This run uses the ASAP7 PDK with modified .lib files. The gates' delay, capacitance and power values were changed, so the results differ from those of the original ASAP7. The other PDK files (.lef, .gds, wire RC) are unchanged.

[config.mk]
export PLATFORM = asap7
export DESIGN_NAME = axis_pkt_rr_arbiter_flat
export DESIGN_NICKNAME = d
export VERILOG_FILES = /design/src/rtl/axis_pkt_rr_arbiter_if.sv /design/src/rtl/axis_pkt_rr_arbiter.sv /design/src/flat_wrapper.sv
export SDC_FILE = /design/constraint.sdc
export NUM_CORES = 1
export LEC_CHECK = 0
export BUFFER_PORTS_ARGS = -buffer_cell BUFx2_ASAP7_75t_R
export CORE_MARGIN = 2
export CORE_UTILIZATION = 42
export CORNER = TC
export DETAILED_ROUTE_END_ITERATION = 8
export GPL_TIMING_DRIVEN = 0
export MAX_ROUTING_LAYER = M5
export PLACE_DENSITY = 0.73
export SLEW_MARGIN = 20
export SYNTH_ARGS = -nofsm -noshare
export SYNTH_HDL_FRONTEND = slang
export SYNTH_SLANG_ARGS = --single-unit
export TC_NLDM_LIB_FILES = /design/modified/asap7sc7p5t_AO_RVT_TT_nldm_211120.lib /design/modified/asap7sc7p5t_INVBUF_RVT_TT_nldm_220122.lib /design/modified/asap7sc7p5t_OA_RVT_TT_nldm_211120.lib /design/modified/asap7sc7p5t_SIMPLE_RVT_TT_nldm_211120.lib /design/modified/asap7sc7p5t_SEQ_RVT_TT_nldm_220123.lib
export TNS_END_PERCENT = 1
[constraint.sdc]
# times in ps, capacitances in fF
create_clock -name tx_axis_uclk -period 920 [get_ports tx_axis_uclk]
set_clock_uncertainty 20 [all_clocks]
set_input_delay 46 -clock tx_axis_uclk [delete_from_list [all_inputs] [get_ports tx_axis_uclk]]
set_output_delay 46 -clock tx_axis_uclk [all_outputs]
set_load 1 [all_outputs]
[src/rtl/axis_pkt_rr_arbiter_if.sv]
// AXI-Stream bundle for the packet arbiter: N request streams in, one merged stream out.
// A beat moves on any stream in a cycle where its tvalid and tready are both high at the rising clock edge.
interface axis_pkt_rr_arbiter_if #(
  parameter int N  = 4,
  parameter int DW = 64
);
  localparam int KW = DW / 8;

  logic [N-1:0]    rx_axis_tvalid;
  logic [N-1:0]    rx_axis_tready;
  logic [N*DW-1:0] rx_axis_tdata;
  logic [N*KW-1:0] rx_axis_tkeep;
  logic [N-1:0]    rx_axis_tlast;

  logic            tx_axis_tvalid;
  logic            tx_axis_tready;
  logic [DW-1:0]   tx_axis_tdata;
  logic [KW-1:0]   tx_axis_tkeep;
  logic            tx_axis_tlast;

  // The arbiter takes the slave view; the surrounding environment takes the master view.
  modport slave (
    input  rx_axis_tvalid, rx_axis_tdata, rx_axis_tkeep, rx_axis_tlast, tx_axis_tready,
    output rx_axis_tready, tx_axis_tvalid, tx_axis_tdata, tx_axis_tkeep, tx_axis_tlast
  );

  modport master (
    output rx_axis_tvalid, rx_axis_tdata, rx_axis_tkeep, rx_axis_tlast, tx_axis_tready,
    input  rx_axis_tready, tx_axis_tvalid, tx_axis_tdata, tx_axis_tkeep, tx_axis_tlast
  );
endinterface

[src/rtl/axis_pkt_rr_arbiter.sv]
// Packet-locked round-robin arbiter merging 4 AXI-Stream ports into one registered output stream,
// with per-port forwarded-packet counters. Busy mirrors the FSM state register directly.
module axis_pkt_rr_arbiter #(
  parameter int N  = 4,
  parameter int DW = 64
) (
  input  logic                 tx_axis_uclk,
  input  logic                 Rst,
  axis_pkt_rr_arbiter_if.slave bus,
  input  logic [N-1:0]         PortEn,
  input  logic                 CntClr,
  output logic [1:0]           GntId,
  output logic                 Busy,
  output logic [N*32-1:0]      TxPkg_Cnt
);
  localparam int KW = DW / 8;

  typedef enum logic {IDLE = 1'b0, BUSY = 1'b1} state_e;

  state_e        state_q, state_d;
  logic [1:0]    gnt_q, gnt_d;
  logic [1:0]    last_q, last_d;
  logic [1:0]    pick, idx;
  logic [1:0]    tx_port_q;
  logic [N-1:0]  req;
  logic [N-1:0]  rdy_vec;
  logic          out_free;
  logic          accept;
  logic          pkt_done;
  logic [DW-1:0] sel_data;
  logic [KW-1:0] sel_keep;
  logic          sel_last;

  logic          tx_valid_q;
  logic          tx_last_q;
  logic [DW-1:0] tx_data_q;
  logic [KW-1:0] tx_keep_q;
  logic [31:0]   cnt_q [N];

  assign req      = bus.rx_axis_tvalid & PortEn;
  assign out_free = ~tx_valid_q | bus.tx_axis_tready;
  assign sel_data = bus.rx_axis_tdata[int'(gnt_q)*DW +: DW];
  assign sel_keep = bus.rx_axis_tkeep[int'(gnt_q)*KW +: KW];
  assign sel_last = bus.rx_axis_tlast[gnt_q];
  assign accept   = (state_q == BUSY) & bus.rx_axis_tvalid[gnt_q] & out_free;
  assign pkt_done = tx_valid_q & bus.tx_axis_tready & tx_last_q;

  // Walk downward so the port nearest after last_q wins; k == N lands on last_q itself.
  always_comb begin
    pick = last_q;
    idx  = '0;
    for (int k = N; k >= 1; k--) begin
      idx = last_q + 2'(k);
      if (req[idx]) pick = idx;
    end
  end

  always_comb begin
    state_d = state_q;
    gnt_d   = gnt_q;
    last_d  = last_q;
    rdy_vec = '0;
    case (state_q)
      IDLE: begin
        if (|req) begin
          gnt_d   = pick;
          state_d = BUSY;
        end
      end
      BUSY: begin
        rdy_vec[gnt_q] = out_free;
        if (accept && sel_last) begin
          last_d  = gnt_q;
          state_d = IDLE;
        end
      end
    endcase
  end

  always_ff @(posedge tx_axis_uclk or posedge Rst) begin
    if (Rst) begin
      state_q    <= IDLE;
      gnt_q      <= 2'd0;
      last_q     <= 2'd3;
      tx_valid_q <= 1'b0;
      tx_last_q  <= 1'b0;
      tx_data_q  <= '0;
      tx_keep_q  <= '0;
      tx_port_q  <= 2'd0;
    end else begin
      state_q <= state_d;
      gnt_q   <= gnt_d;
      last_q  <= last_d;
      if (accept) begin
        tx_valid_q <= 1'b1;
        tx_data_q  <= sel_data;
        tx_keep_q  <= sel_keep;
        tx_last_q  <= sel_last;
        tx_port_q  <= gnt_q;
      end else if (bus.tx_axis_tready) begin
        tx_valid_q <= 1'b0;
      end
    end
  end

  // Credit the port that owns the beat on the output, which can lag gnt_q by one packet.
  always_ff @(posedge tx_axis_uclk or posedge Rst) begin
    if (Rst) begin
      for (int i = 0; i < N; i++) cnt_q[i] <= '0;
    end else if (CntClr) begin
      for (int i = 0; i < N; i++) cnt_q[i] <= '0;
    end else if (pkt_done) begin
      cnt_q[tx_port_q] <= cnt_q[tx_port_q] + 32'd1;
    end
  end

  always_comb begin
    TxPkg_Cnt = '0;
    for (int i = 0; i < N; i++) TxPkg_Cnt[i*32 +: 32] = cnt_q[i];
  end

  assign bus.rx_axis_tready = rdy_vec;
  assign bus.tx_axis_tvalid = tx_valid_q;
  assign bus.tx_axis_tdata  = tx_data_q;
  assign bus.tx_axis_tkeep  = tx_keep_q;
  assign bus.tx_axis_tlast  = tx_last_q;
  assign GntId              = gnt_q;
  assign Busy               = (state_q == BUSY);
endmodule

[src/flat_wrapper.sv]
// flat-port wrapper written by rule: the top's interface ports become plain ports
module axis_pkt_rr_arbiter_flat 
#(
  parameter int N  = 4,
  parameter int DW = 64
)
  (tx_axis_uclk, Rst, PortEn, CntClr, GntId, Busy, TxPkg_Cnt, bus_rx_axis_tvalid, bus_rx_axis_tdata, bus_rx_axis_tkeep, bus_rx_axis_tlast, bus_tx_axis_tready, bus_rx_axis_tready, bus_tx_axis_tvalid, bus_tx_axis_tdata, bus_tx_axis_tkeep, bus_tx_axis_tlast);
  axis_pkt_rr_arbiter_if #(.N(N), .DW(DW)) bus_i ();
  input  logic tx_axis_uclk;
  input  logic Rst;
  input  logic [N-1:0] PortEn;
  input  logic CntClr;
  output logic [1:0] GntId;
  output logic Busy;
  output logic [N*32-1:0] TxPkg_Cnt;
  input wire logic [$bits(bus_i.rx_axis_tvalid)-1:0] bus_rx_axis_tvalid;
  input wire logic [$bits(bus_i.rx_axis_tdata)-1:0] bus_rx_axis_tdata;
  input wire logic [$bits(bus_i.rx_axis_tkeep)-1:0] bus_rx_axis_tkeep;
  input wire logic [$bits(bus_i.rx_axis_tlast)-1:0] bus_rx_axis_tlast;
  input wire logic [$bits(bus_i.tx_axis_tready)-1:0] bus_tx_axis_tready;
  output wire logic [$bits(bus_i.rx_axis_tready)-1:0] bus_rx_axis_tready;
  output wire logic [$bits(bus_i.tx_axis_tvalid)-1:0] bus_tx_axis_tvalid;
  output wire logic [$bits(bus_i.tx_axis_tdata)-1:0] bus_tx_axis_tdata;
  output wire logic [$bits(bus_i.tx_axis_tkeep)-1:0] bus_tx_axis_tkeep;
  output wire logic [$bits(bus_i.tx_axis_tlast)-1:0] bus_tx_axis_tlast;
  assign bus_i.rx_axis_tvalid = bus_rx_axis_tvalid;
  assign bus_i.rx_axis_tdata = bus_rx_axis_tdata;
  assign bus_i.rx_axis_tkeep = bus_rx_axis_tkeep;
  assign bus_i.rx_axis_tlast = bus_rx_axis_tlast;
  assign bus_i.tx_axis_tready = bus_tx_axis_tready;
  assign bus_rx_axis_tready = bus_i.rx_axis_tready;
  assign bus_tx_axis_tvalid = bus_i.tx_axis_tvalid;
  assign bus_tx_axis_tdata = bus_i.tx_axis_tdata;
  assign bus_tx_axis_tkeep = bus_i.tx_axis_tkeep;
  assign bus_tx_axis_tlast = bus_i.tx_axis_tlast;
  axis_pkt_rr_arbiter #(.N(N), .DW(DW)) u_core (.tx_axis_uclk(tx_axis_uclk), .Rst(Rst), .bus(bus_i), .PortEn(PortEn), .CntClr(CntClr), .GntId(GntId), .Busy(Busy), .TxPkg_Cnt(TxPkg_Cnt));
endmodule
[asap7_excerpts/config.mk]
# From asap7/config.mk (excerpt)
# A value set with ?= is a default, which the design's own settings replace.
export DONT_USE_CELLS          = *x1p*_ASAP7* *xp*_ASAP7*
export DONT_USE_CELLS          += SDF* ICG*
export MIN_ROUTING_LAYER       ?= M2
export MIN_CLK_ROUTING_LAYER   ?= M4
export MAX_ROUTING_LAYER       ?= M7
[asap7_excerpts/tech.lef]
# From asap7/lef/asap7_tech_1x_201209.lef (excerpt)
LAYER M1
  TYPE ROUTING ;
  DIRECTION VERTICAL ;
  PITCH 0.036 ;
  WIDTH 0.018 ;
END M1
LAYER M2
  TYPE ROUTING ;
  DIRECTION HORIZONTAL ;
  WIDTH 0.018 ;
  PITCH 0.045 0.036 ;
END M2
LAYER M3
  TYPE ROUTING ;
  DIRECTION VERTICAL ;
  PITCH 0.036 ;
  WIDTH 0.018 ;
END M3
LAYER M4
  TYPE ROUTING ;
  DIRECTION HORIZONTAL ;
  PITCH 0.048 ;
  WIDTH 0.024 ;
END M4
LAYER M5
  TYPE ROUTING ;
  DIRECTION VERTICAL ;
  PITCH 0.048 ;
  WIDTH 0.024 ;
END M5
LAYER M6
  TYPE ROUTING ;
  DIRECTION HORIZONTAL ;
  PITCH 0.064 ;
  WIDTH 0.032 ;
END M6
LAYER M7
  TYPE ROUTING ;
  DIRECTION VERTICAL ;
  PITCH 0.064 ;
  WIDTH 0.032 ;
  TYPE ROUTING ;
  DIRECTION VERTICAL ;
END M7
# From asap7/lef/asap7sc7p5t_28_R_1x_220121a.lef (excerpt)
SITE asap7sc7p5t
  CLASS CORE ;
  SIZE 0.054 BY 0.270 ;
END asap7sc7p5t
[asap7_excerpts/setRC.tcl]
# From asap7/setRC.tcl (excerpt)
# kohm/um and fF/um, for estimates until the routed wires are extracted.
set_layer_rc -layer M2 -resistance 4.62311E-02 -capacitance 1.84542E-01
set_layer_rc -layer M3 -resistance 3.63251E-02 -capacitance 1.53955E-01
set_layer_rc -layer M4 -resistance 2.03083E-02 -capacitance 1.89434E-01
set_layer_rc -layer M5 -resistance 1.93005E-02 -capacitance 1.71593E-01
set_layer_rc -layer M6 -resistance 1.18619E-02 -capacitance 1.76146E-01
set_layer_rc -layer M7 -resistance 1.25311E-02 -capacitance 1.47030E-01
set_wire_rc -signal -resistance 3.23151E-02 -capacitance 1.73323E-01
set_wire_rc -clock -resistance 5.13971E-02 -capacitance 1.44549E-01
[asap7_excerpts/modified/cells.lib]
/* Modified .lib (not the original ASAP7 values) */
/* An excerpt, not the whole library; the values are the modified ones that the flow read. Cells:
   for some kinds of gate, the type with the most total area after synthesis. It also covers part of
   the worst setup path after synthesis. Delay tables are given for some arcs of that path, cut to
   the rows and columns near its slews and loads. Of an arc's conditions, only those that set its
   delay on the path are kept. The other tables are samples, cut to their first index points. Units
   and nominal conditions, the same in each file, are given once. Other cells, attributes and tables
   are omitted. */
/* /design/modified/asap7sc7p5t_AO_RVT_TT_nldm_211120.lib (modified) */
library (asap7sc7p5t_AO_RVT_TT_nldm_211120) {
  delay_model : table_lookup;
  capacitive_load_unit (1,ff);
  leakage_power_unit : "1pW";
  time_unit : "1ps";
  voltage_unit : "1V";
  input_threshold_pct_fall : 50;
  input_threshold_pct_rise : 50;
  nom_voltage : 0.7;
  output_threshold_pct_fall : 50;
  output_threshold_pct_rise : 50;
  slew_lower_threshold_pct_fall : 10;
  slew_lower_threshold_pct_rise : 10;
  slew_upper_threshold_pct_fall : 90;
  slew_upper_threshold_pct_rise : 90;
  lu_table_template (delay_template_7x7_x1) {
    variable_1 : input_net_transition;
    variable_2 : total_output_net_capacitance;
  }
  cell (AO32x1_ASAP7_75t_R) {
    area : 0.11664;
    leakage_power () {
      value : 71.3688;
    }
    pin (Y) {
      direction : output;
      function : "(A1 * A2 * A3) + (B1 * B2)";
      timing () {
        related_pin : "A2";
        timing_sense : positive_unate;
        timing_type : combinational;
        when : "(A1 * A3 * B1 * !B2)";
        cell_rise (delay_template_7x7_x1) {
          index_1 ("10, 20, 40");
          index_2 ("0.72, 1.44, 2.88");
          values ( \
            "36.3857, 42.1397, 52.0693", \
            "40.0511, 45.7983, 55.7321", \
            "46.4063, 52.2688, 62.2959" \
          );
        }
      }
    }
    pin (A1) {
      direction : input;
      capacitance : 0.447135;
    }
    pin (A2) {
      direction : input;
      capacitance : 0.371016;
    }
    pin (A3) {
      direction : input;
      capacitance : 0.414141;
    }
    pin (B1) {
      direction : input;
      capacitance : 0.394315;
    }
    pin (B2) {
      direction : input;
      capacitance : 0.357008;
    }
  }
}
/* /design/modified/asap7sc7p5t_INVBUF_RVT_TT_nldm_220122.lib (modified) */
library (asap7sc7p5t_INVBUF_RVT_TT_nldm_211120) {
  lu_table_template (delay_template_7x7_x1) {
    variable_1 : input_net_transition;
    variable_2 : total_output_net_capacitance;
  }
  cell (BUFx2_ASAP7_75t_R) {
    area : 0.0729;
    leakage_power () {
      value : 75.0343;
    }
    pin (Y) {
      direction : output;
      function : "A";
    }
    pin (A) {
      direction : input;
      capacitance : 0.518251;
    }
  }
  cell (BUFx6f_ASAP7_75t_R) {
    area : 0.1458;
    pin (Y) {
      direction : output;
      function : "A";
      timing () {
        related_pin : "A";
        timing_sense : positive_unate;
        timing_type : combinational;
        cell_rise (delay_template_7x7_x1) {
          index_1 ("10, 20, 40, 80");
          index_2 ("2.88, 5.76, 11.52");
          values ( \
            "20.5249, 23.5455, 28.8687", \
            "24.6569, 27.6653, 32.9664", \
            "30.8879, 33.9884, 39.3478", \
            "39.3841, 42.6301, 48.0828" \
          );
        }
      }
    }
    pin (A) {
      direction : input;
      capacitance : 1.16678;
    }
  }
  cell (INVx1_ASAP7_75t_R) {
    area : 0.04374;
    leakage_power () {
      value : 38.3691;
    }
    pin (Y) {
      direction : output;
      function : "!A";
      timing () {
        related_pin : "A";
        timing_sense : negative_unate;
        timing_type : combinational;
        cell_rise (delay_template_7x7_x1) {
          index_1 ("5, 10");
          index_2 ("0.72, 1.44");
          values ( \
            "7.11436, 10.1365", \
            "8.96034, 11.9644" \
          );
        }
      }
    }
    pin (A) {
      direction : input;
      capacitance : 0.551736;
    }
  }
}
/* /design/modified/asap7sc7p5t_OA_RVT_TT_nldm_211120.lib (modified) */
library (asap7sc7p5t_OA_RVT_TT_nldm_211120) {
  lu_table_template (delay_template_7x7_x1) {
    variable_1 : input_net_transition;
    variable_2 : total_output_net_capacitance;
  }
  power_lut_template (power_template_7x7_x1) {
    variable_1 : input_transition_time;
    variable_2 : total_output_net_capacitance;
  }
  cell (OA211x2_ASAP7_75t_R) {
    area : 0.11664;
    leakage_power () {
      value : 123.588;
    }
    pin (Y) {
      direction : output;
      function : "(A1 * B * C) + (A2 * B * C)";
      internal_power () {
        related_pin : "C";
        when : "(!A1 * A2 * B)";
        rise_power (power_template_7x7_x1) {
          index_1 ("5, 10, 20");
          index_2 ("1.44, 2.88");
          values ( \
            "0.22259, 0.229902", \
            "0.220259, 0.227735", \
            "0.218598, 0.225501" \
          );
        }
      }
    }
    pin (A1) {
      direction : input;
      capacitance : 0.434402;
    }
    pin (A2) {
      direction : input;
      capacitance : 0.460048;
    }
    pin (B) {
      direction : input;
      capacitance : 0.350493;
    }
    pin (C) {
      direction : input;
      capacitance : 0.359964;
    }
  }
  cell (OA222x2_ASAP7_75t_R) {
    area : 0.17496;
    pin (Y) {
      direction : output;
      function : "(A1 * B1 * C1) + (A1 * B1 * C2) + (A1 * B2 * C1) + (A1 * B2 * C2) + (A2 * B1 * C1) + (A2 * B1 * C2) + (A2 * B2 * C1) + (A2 * B2 * C2)";
      timing () {
        related_pin : "B2";
        timing_sense : positive_unate;
        timing_type : combinational;
        when : "(!A1 * A2 * !B1 * !C1 * C2)";
        cell_rise (delay_template_7x7_x1) {
          index_1 ("5, 10, 20, 40");
          index_2 ("2.88, 5.76");
          values ( \
            "43.3908, 51.625", \
            "44.8326, 53.0714", \
            "47.653, 55.876", \
            "53.016, 61.2164" \
          );
        }
      }
    }
    pin (A1) {
      direction : input;
      capacitance : 0.524273;
    }
    pin (A2) {
      direction : input;
      capacitance : 0.485433;
    }
    pin (B1) {
      direction : input;
      capacitance : 0.484691;
    }
    pin (B2) {
      direction : input;
      capacitance : 0.444032;
    }
    pin (C1) {
      direction : input;
      capacitance : 0.488149;
    }
    pin (C2) {
      direction : input;
      capacitance : 0.458516;
    }
  }
}
/* /design/modified/asap7sc7p5t_SIMPLE_RVT_TT_nldm_211120.lib (modified) */
library (asap7sc7p5t_SIMPLE_RVT_TT_nldm_211120) {
  lu_table_template (delay_template_7x7_x1) {
    variable_1 : input_net_transition;
    variable_2 : total_output_net_capacitance;
  }
  power_lut_template (power_template_7x7_x1) {
    variable_1 : input_transition_time;
    variable_2 : total_output_net_capacitance;
  }
  cell (AND2x2_ASAP7_75t_R) {
    area : 0.08748;
    leakage_power () {
      value : 89.8716;
    }
    pin (Y) {
      direction : output;
      function : "(A * B)";
    }
    pin (A) {
      direction : input;
      capacitance : 0.396327;
    }
    pin (B) {
      direction : input;
      capacitance : 0.431584;
    }
  }
  cell (AND4x2_ASAP7_75t_R) {
    area : 0.11664;
    pin (Y) {
      direction : output;
      function : "(A * B * C * D)";
      timing () {
        related_pin : "A";
        timing_sense : positive_unate;
        timing_type : combinational;
        cell_rise (delay_template_7x7_x1) {
          index_1 ("20, 40, 80");
          index_2 ("1.44, 2.88, 5.76");
          values ( \
            "39.2487, 44.3751, 52.6523", \
            "45.604, 50.6843, 58.9399", \
            "55.2666, 60.458, 68.893" \
          );
        }
      }
    }
    pin (A) {
      direction : input;
      capacitance : 0.487164;
    }
    pin (B) {
      direction : input;
      capacitance : 0.451947;
    }
    pin (C) {
      direction : input;
      capacitance : 0.44992;
    }
    pin (D) {
      direction : input;
      capacitance : 0.463969;
    }
  }
  cell (NAND2x1_ASAP7_75t_R) {
    area : 0.08748;
    leakage_power () {
      value : 53.8289;
    }
    pin (Y) {
      direction : output;
      function : "(!A) + (!B)";
      timing () {
        related_pin : "A";
        timing_sense : negative_unate;
        timing_type : combinational;
        cell_rise (delay_template_7x7_x1) {
          index_1 ("5, 10, 20");
          index_2 ("0.72, 1.44, 2.88");
          values ( \
            "15.0468, 19.3449, 27.7281", \
            "17.5341, 21.9733, 30.3285", \
            "22.8385, 27.194, 35.6527" \
          );
        }
      }
      internal_power () {
        related_pin : "B";
        rise_power (power_template_7x7_x1) {
          index_1 ("5, 10, 20");
          index_2 ("0.72, 1.44, 2.88");
          values ( \
            "0.226857, 0.235881, 0.24319", \
            "0.217932, 0.225003, 0.233181", \
            "0.209104, 0.214483, 0.222632" \
          );
        }
      }
    }
    pin (A) {
      direction : input;
      capacitance : 0.712932;
    }
    pin (B) {
      direction : input;
      capacitance : 0.713038;
    }
  }
  cell (NOR2x1_ASAP7_75t_R) {
    area : 0.08748;
    leakage_power () {
      value : 60.7265;
    }
    pin (Y) {
      direction : output;
      function : "(!A * !B)";
      timing () {
        related_pin : "A";
        timing_sense : negative_unate;
        timing_type : combinational;
        cell_rise (delay_template_7x7_x1) {
          index_1 ("5, 10");
          index_2 ("0.72, 1.44");
          values ( \
            "12.2499, 15.953", \
            "14.2345, 17.9669" \
          );
        }
      }
    }
    pin (A) {
      direction : input;
      capacitance : 0.811102;
    }
    pin (B) {
      direction : input;
      capacitance : 0.823916;
    }
  }
  cell (OR2x2_ASAP7_75t_R) {
    area : 0.08748;
    leakage_power () {
      value : 66.0818;
    }
    pin (Y) {
      direction : output;
      function : "(A) + (B)";
      timing () {
        related_pin : "A";
        timing_sense : positive_unate;
        timing_type : combinational;
        cell_rise (delay_template_7x7_x1) {
          index_1 ("5, 10, 20");
          index_2 ("1.44, 2.88");
          values ( \
            "23.5495, 27.8436", \
            "25.795, 30.1093", \
            "30.081, 34.3397" \
          );
        }
      }
    }
    pin (A) {
      direction : input;
      capacitance : 0.456045;
    }
    pin (B) {
      direction : input;
      capacitance : 0.468688;
    }
  }
  cell (TIEHIx1_ASAP7_75t_R) {
    area : 0.04374;
    leakage_power () {
      value : 0.648856;
    }
    pin (H) {
      direction : output;
      function : "1";
    }
  }
  cell (XNOR2x2_ASAP7_75t_R) {
    area : 0.16038;
    leakage_power () {
      value : 122.999;
    }
    pin (Y) {
      direction : output;
      function : "(A * B) + (!A * !B)";
      timing () {
        related_pin : "A";
        timing_sense : positive_unate;
        timing_type : combinational;
        when : "B";
        cell_rise (delay_template_7x7_x1) {
          index_1 ("5, 10");
          index_2 ("1.44, 2.88");
          values ( \
            "21.6738, 25.3315", \
            "22.8165, 26.4738" \
          );
        }
      }
    }
    pin (A) {
      direction : input;
      capacitance : 0.710038;
    }
    pin (B) {
      direction : input;
      capacitance : 0.686454;
    }
  }
}
/* /design/modified/asap7sc7p5t_SEQ_RVT_TT_nldm_220123.lib (modified) */
library (asap7sc7p5t_SEQ_RVT_TT_nldm_220123) {
  lu_table_template (delay_template_7x7) {
    variable_1 : input_net_transition;
    variable_2 : total_output_net_capacitance;
  }
  power_lut_template (passive_power_template_7x1) {
    variable_1 : input_transition_time;
  }
  cell (DFFASRHQNx1_ASAP7_75t_R) {
    area : 0.37908;
    leakage_power () {
      value : 141.392;
    }
    pin (QN) {
      direction : output;
      function : "IQN";
      timing () {
        related_pin : "CLK";
        timing_sense : non_unate;
        timing_type : rising_edge;
        cell_fall (delay_template_7x7) {
          index_1 ("5, 10, 20");
          index_2 ("2.88, 5.76");
          values ( \
            "71.9212, 86.2905", \
            "73.7716, 88.1407", \
            "77.3676, 91.7393" \
          );
        }
      }
    }
    pin (CLK) {
      direction : input;
      capacitance : 0.324029;
      internal_power () {
        when : "(!D * !RESETN * !SETN * !QN)";
        rise_power (passive_power_template_7x1) {
          index_1 ("5, 10, 20");
          values ( \
            "0.400521, 0.396162, 0.388842" \
          );
        }
      }
    }
    pin (D) {
      direction : input;
      capacitance : 0.393175;
    }
    pin (RESETN) {
      direction : input;
      capacitance : 0.517853;
    }
    pin (SETN) {
      direction : input;
      capacitance : 0.755615;
    }
    ff (IQN,IQNN) {
      clear : "!SETN";
      clocked_on : "CLK";
      next_state : "!D";
      preset : "!RESETN";
    }
  }
}
(results with the modified .lib)
# --- Cells and area after synthesis, for the excerpt's cell types ---
synth_cell_usage:
  columns: ["cell_type", "n", "area_um2"]
  rows:
  - ["DFFASRHQNx1", 209, 79.228]
  - ["OA211x2", 187, 21.812]
  - ["NAND2x1", 204, 17.846]
  - ["INVx1", 356, 15.571]
  - ["BUFx2", 146, 10.643]
  - ["AO32x1", 45, 5.249]
  - ["XNOR2x2", 16, 2.566]
  - ["AND2x2", 24, 2.100]
  - ["NOR2x1", 22, 1.925]
  - ["OR2x2", 14, 1.225]
  - ["OA222x2", 3, 0.525]
  - ["BUFx6f", 3, 0.437]
  - ["AND4x2", 1, 0.117]
  - ["TIEHIx1", 1, 0.044]
  - ["other types (26)", 379, 44.571]
  - ["all cells", 1610, 203.858]

# --- Worst setup path after synthesis, arc by arc ---
# Ideal clock, no wire load.
synth_launch:
  path_type: "reg2reg"
  launch_clk_at_ps: 0.0
synth_path_arcs:
  columns: ["cell_type", "arc", "edge_in_out", "input_transition_ps", "fanout", "load_cap_fF", "cell_delay_ps", "out_arrival_ps"]
  rows:
  - ["DFFASRHQNx1", "CLK->QN", "rise->fall", 0.0, 3, 3.86, 74.9, 74.9]
  - ["BUFx12f", "A->Y", "fall->fall", 47.5, 10, 10.44, 38.9, 113.8]
  - ["BUFx12f", "A->Y", "fall->fall", 16.1, 10, 7.91, 26.4, 140.3]
  - ["NAND2x1", "A->Y", "fall->rise", 12.5, 1, 0.35, 16.6, 156.9]
  - ["OA211x2", "B->Y", "rise->rise", 21.8, 2, 0.91, 33.3, 190.2]
  - ["OA222x2", "B2->Y", "rise->rise", 13.9, 7, 3.31, 47.2, 237.3]
  - ["AND4x2", "A->Y", "rise->rise", 27.0, 2, 1.98, 43.4, 280.7]
  - ["BUFx6f", "A->Y", "rise->rise", 20.9, 10, 6.01, 28.2, 308.9]
  - ["AND4x1", "A->Y", "rise->rise", 16.6, 2, 1.20, 34.6, 343.5]
  - ["AO21x2", "A2->Y", "rise->rise", 20.7, 4, 1.61, 39.0, 382.5]
  - ["AO32x1", "A2->Y", "rise->rise", 20.0, 1, 0.61, 39.2, 421.7]
  - ["BUFx3", "A->Y", "rise->rise", 20.4, 1, 0.39, 23.5, 445.1]
synth_capture:
  t_arrival_ps: 445.1
  required_ps: 880.1
  path_slack_ps: 434.9

(results with the modified .lib)
==> results.yml <==
clocking:
  cts_tree: "done"
  cts_hold_buf: 223
  cts_resized: 0
  clk_path_buf_depth: 3
  clock_sinks: 209
  cts_buffers: 13
  postCtsSetupBuffers: 0
  worstSkewPairLatency_ps: 101
  cts_max_level: 1
  cts-root-buf: "BUFx8"
  path_clk_slew_ps: 19
pwr:
  total_power_mw: 1.88
  power_frac_seq_pct: 24.2
  switching_share_pct: 31.3
  vdd_drop_max_v: 0.00316
  clockPowerShare_pct: 12.9
  power_frac_comb_pct: 62.9
  p_leak_nw: 132
  powerDensity_mw_per_mm2: 6780
  p_switching_uw: 589
  internal_power_mw: 1.29
setup_path:
  crit_required_ps: 982
  endpoint_kind: "flop"
  cp_max_fo: 10
  crit_arrival_ps: 613
  path_class: "reg2reg"
  crit_path_start_kind: "flop"
sta:
  slew_headroom_pct: 33.3
  setup_viol: 0
  fin_crit_sh_pct: 60.0
  rsz0062_at_grt: "false"
  fin_crit_ps: 552
  fmax_mhz: 1810
  timing.final.max_slew_violations: 0
  hold_viol: 0
  whs_ps: 6.15
  tightest_slew_ps: 213
  tns_ps: 0
yosys:
  ys_warn_count: 1
  synth_compound_area_share_pct: 31.7
  synth_xor_area_share_pct: 1.49
  syn_area_sq_um: 204
  synthAdderAreaFrac_pct: 0
  async_reset_ff_share_pct: 100
  ys_seq_area_share_pct: 38.9
  syn_inst: 1610
  synth_cell_types: 40
  synth_comb_area_leader: "compound AO/OA/AOI/OAI gates"
  ys.flop_type: "DFFASRHQNx1"
  ys_seq_elements: 209
  synth-simple-area-share_pct: 13.8
  avgSynthCellArea_sq_um: 0.127
routing:
  drc: 0
  drt_iter0_markers: 402
  via_per_inst: 7.00
  wl_m2_microns: 2200
  ant_nets: 0
  post_drt_wl_per_cell_microns: 2.63
  totalWireLength_microns: 7210
  routed-wl-m4_microns: 1270
  dr.pass1.iters: 6
  route.m3.wl_microns: 3370
  num_vias: 19200
final_layout:
  multi_input_area_sq_um: 95.8
  n_fill_cell: 2476
  final_cell_mix: "881 x BUFx2, 355 x INVx1, 209 x DFFASRHQNx1, 209 x TIEHIx1, 204 x NAND2x1"
  seqCellArea_sq_um: 79.2
  drive_gt1_share_pct: 49.1
  area_delta_synth_final_pct: 36.1
  final_cells: 2738
  n_antenna_cell: 0
  nets: 2874
  final_common_cell: "BUFx2"
run:
  drv_cap: 0
placed_design:
  dp.cells: 2494
  hpwlAfterDp_microns: 5840
  globalplace.congestion: 0.686
  port_buffers: 511
global_routing:
  grt_max_degree: 62
  overflow: 0
  track_usage_pct: 16.1
  grt_pass1_vias: 17900
  grt_pass1_wl_microns: 10500
run_status:
  status: "finished, final reports clean"
floorplanning:
  core_sq_um: 481
  std_cell_rows: 81
  initial_core_util_pct: 42.4
  fp.dieW_microns: 26.0
  die_y_microns: 26.0
  pin_count: 513
  die-area_sq_um: 678
min_path:
  hold_path_class: "in2async"
==> state kept, by name, indices dropped and copies added, names as in the netlist <==
name	count
u_core.bus.tx_axis_tvalid	1
u_core.tx_port_q	2
u_core.bus.tx_axis_tkeep	8
u_core.last_q	2
u_core.Busy	1
u_core.GntId	2
u_core.bus.tx_axis_tdata	64
u_core.bus.tx_axis_tlast	1
u_core.TxPkg_Cnt	128
==> worst max-delay path, cell delays in order (launching register included) <==
cell and delay (ps):
DFFASRHQNx1 74, INVx1 40, BUFx2 56, OA211x2 56, AO21x1 47, AND5x1 47
AND3x4 46, BUFx6f 30, NAND2x1 34, AO32x1 50, BUFx2 26
==> per-layer routing <==
layer	track usage (%)	part of all wire (%)
M4	7.61	18
M2	24.4	30
M3	25.0	47
M5	3.59	5.1
M7	-	0
M6	-	0
==> power groups by stage <==
stage	Combinational, mW	Clock, mW	Sequential, mW
2_1_floorplan	0.793	0	0.460
3_3_place_gp	1.03	0	0.465
3_5_place_dp	1.04	0	0.463
4_1_cts	1.18	0.245	0.455
5_1_grt	1.23	0.253	0.457
6_report	1.18	0.243	0.455
==> cell families (layout without fill, tap and decap cells) <==
logic type / after synthesis / after routing
flip-flops: 209 / 209
XOR/XNOR: 19 / 19
other: 1 / 209
AO/OA/AOI/OAI: 549 / 549
buffers and inverters: 522 / 1280
AND/OR/NAND/NOR: 310 / 310
==> per-stage QoR <==
step / setup WS, ps / instance area [sq um] / util, %
final: 368 / 277 / 57.7
after global routing: 355 / 277 / 57.7
after CTS: 381 / 277 / 57.7
after detailed placement: 385 / 256 / 53.3
after global placement: 40.5 / 255 / 53.0
after floorplan: 271 / 213 / -
==> final timing paths <==
kind | depth (start not counted) | to | slack [ps] | from
setup / recovery | 10 | u_core.TxPkg_Cnt[90] | 368 | u_core.tx_port_q[1]
hold / removal | 5 | u_core.TxPkg_Cnt[86] | 6 | Rst
setup reg to reg | 10 | u_core.TxPkg_Cnt[90] | 368 | u_core.tx_port_q[1]
hold reg to reg | 1 | u_core.TxPkg_Cnt[21] | 40 | u_core.TxPkg_Cnt[21]
max in group asynchronous | 5 | u_core.TxPkg_Cnt[16] | 777 | Rst
min in group tx_axis_uclk | 4 | u_core.GntId[0] | 9 | PortEn[2]
==> synth_stat cells, types with 9 or more instances <==
cell,number,share of area [%]
AND2x2,24,1.0
AND3x1,20,0.86
AND4x1,15,0.75
AO21x1,54,2.3
AO32x1,45,2.6
AOI21x1,9,0.51
BUFx2,146,5.2
BUFx3,9,0.39
DFFASRHQNx1,209,39
INVx1,356,7.6
NAND2x1,204,8.8
NOR2x1,22,0.94
OA211x2,187,11
OA21x2,80,4.0
OAI21x1,74,4.2
OAI22x1,80,5.7
OR2x2,14,0.60
XNOR2x2,16,1.3
==> final cells by class <==
class,instances,share of cell area (%)
buffer,165,4.73
clock buffer,20,1.69
clock inverter,1,0.116
inverter,357,5.65
multi-input combinational,878,34.5
sequential,209,28.6
tap,162,1.70
tie,209,3.30
timing repair buffer,737,19.7
No activity file was read; power rests on OpenSTA's default activity.
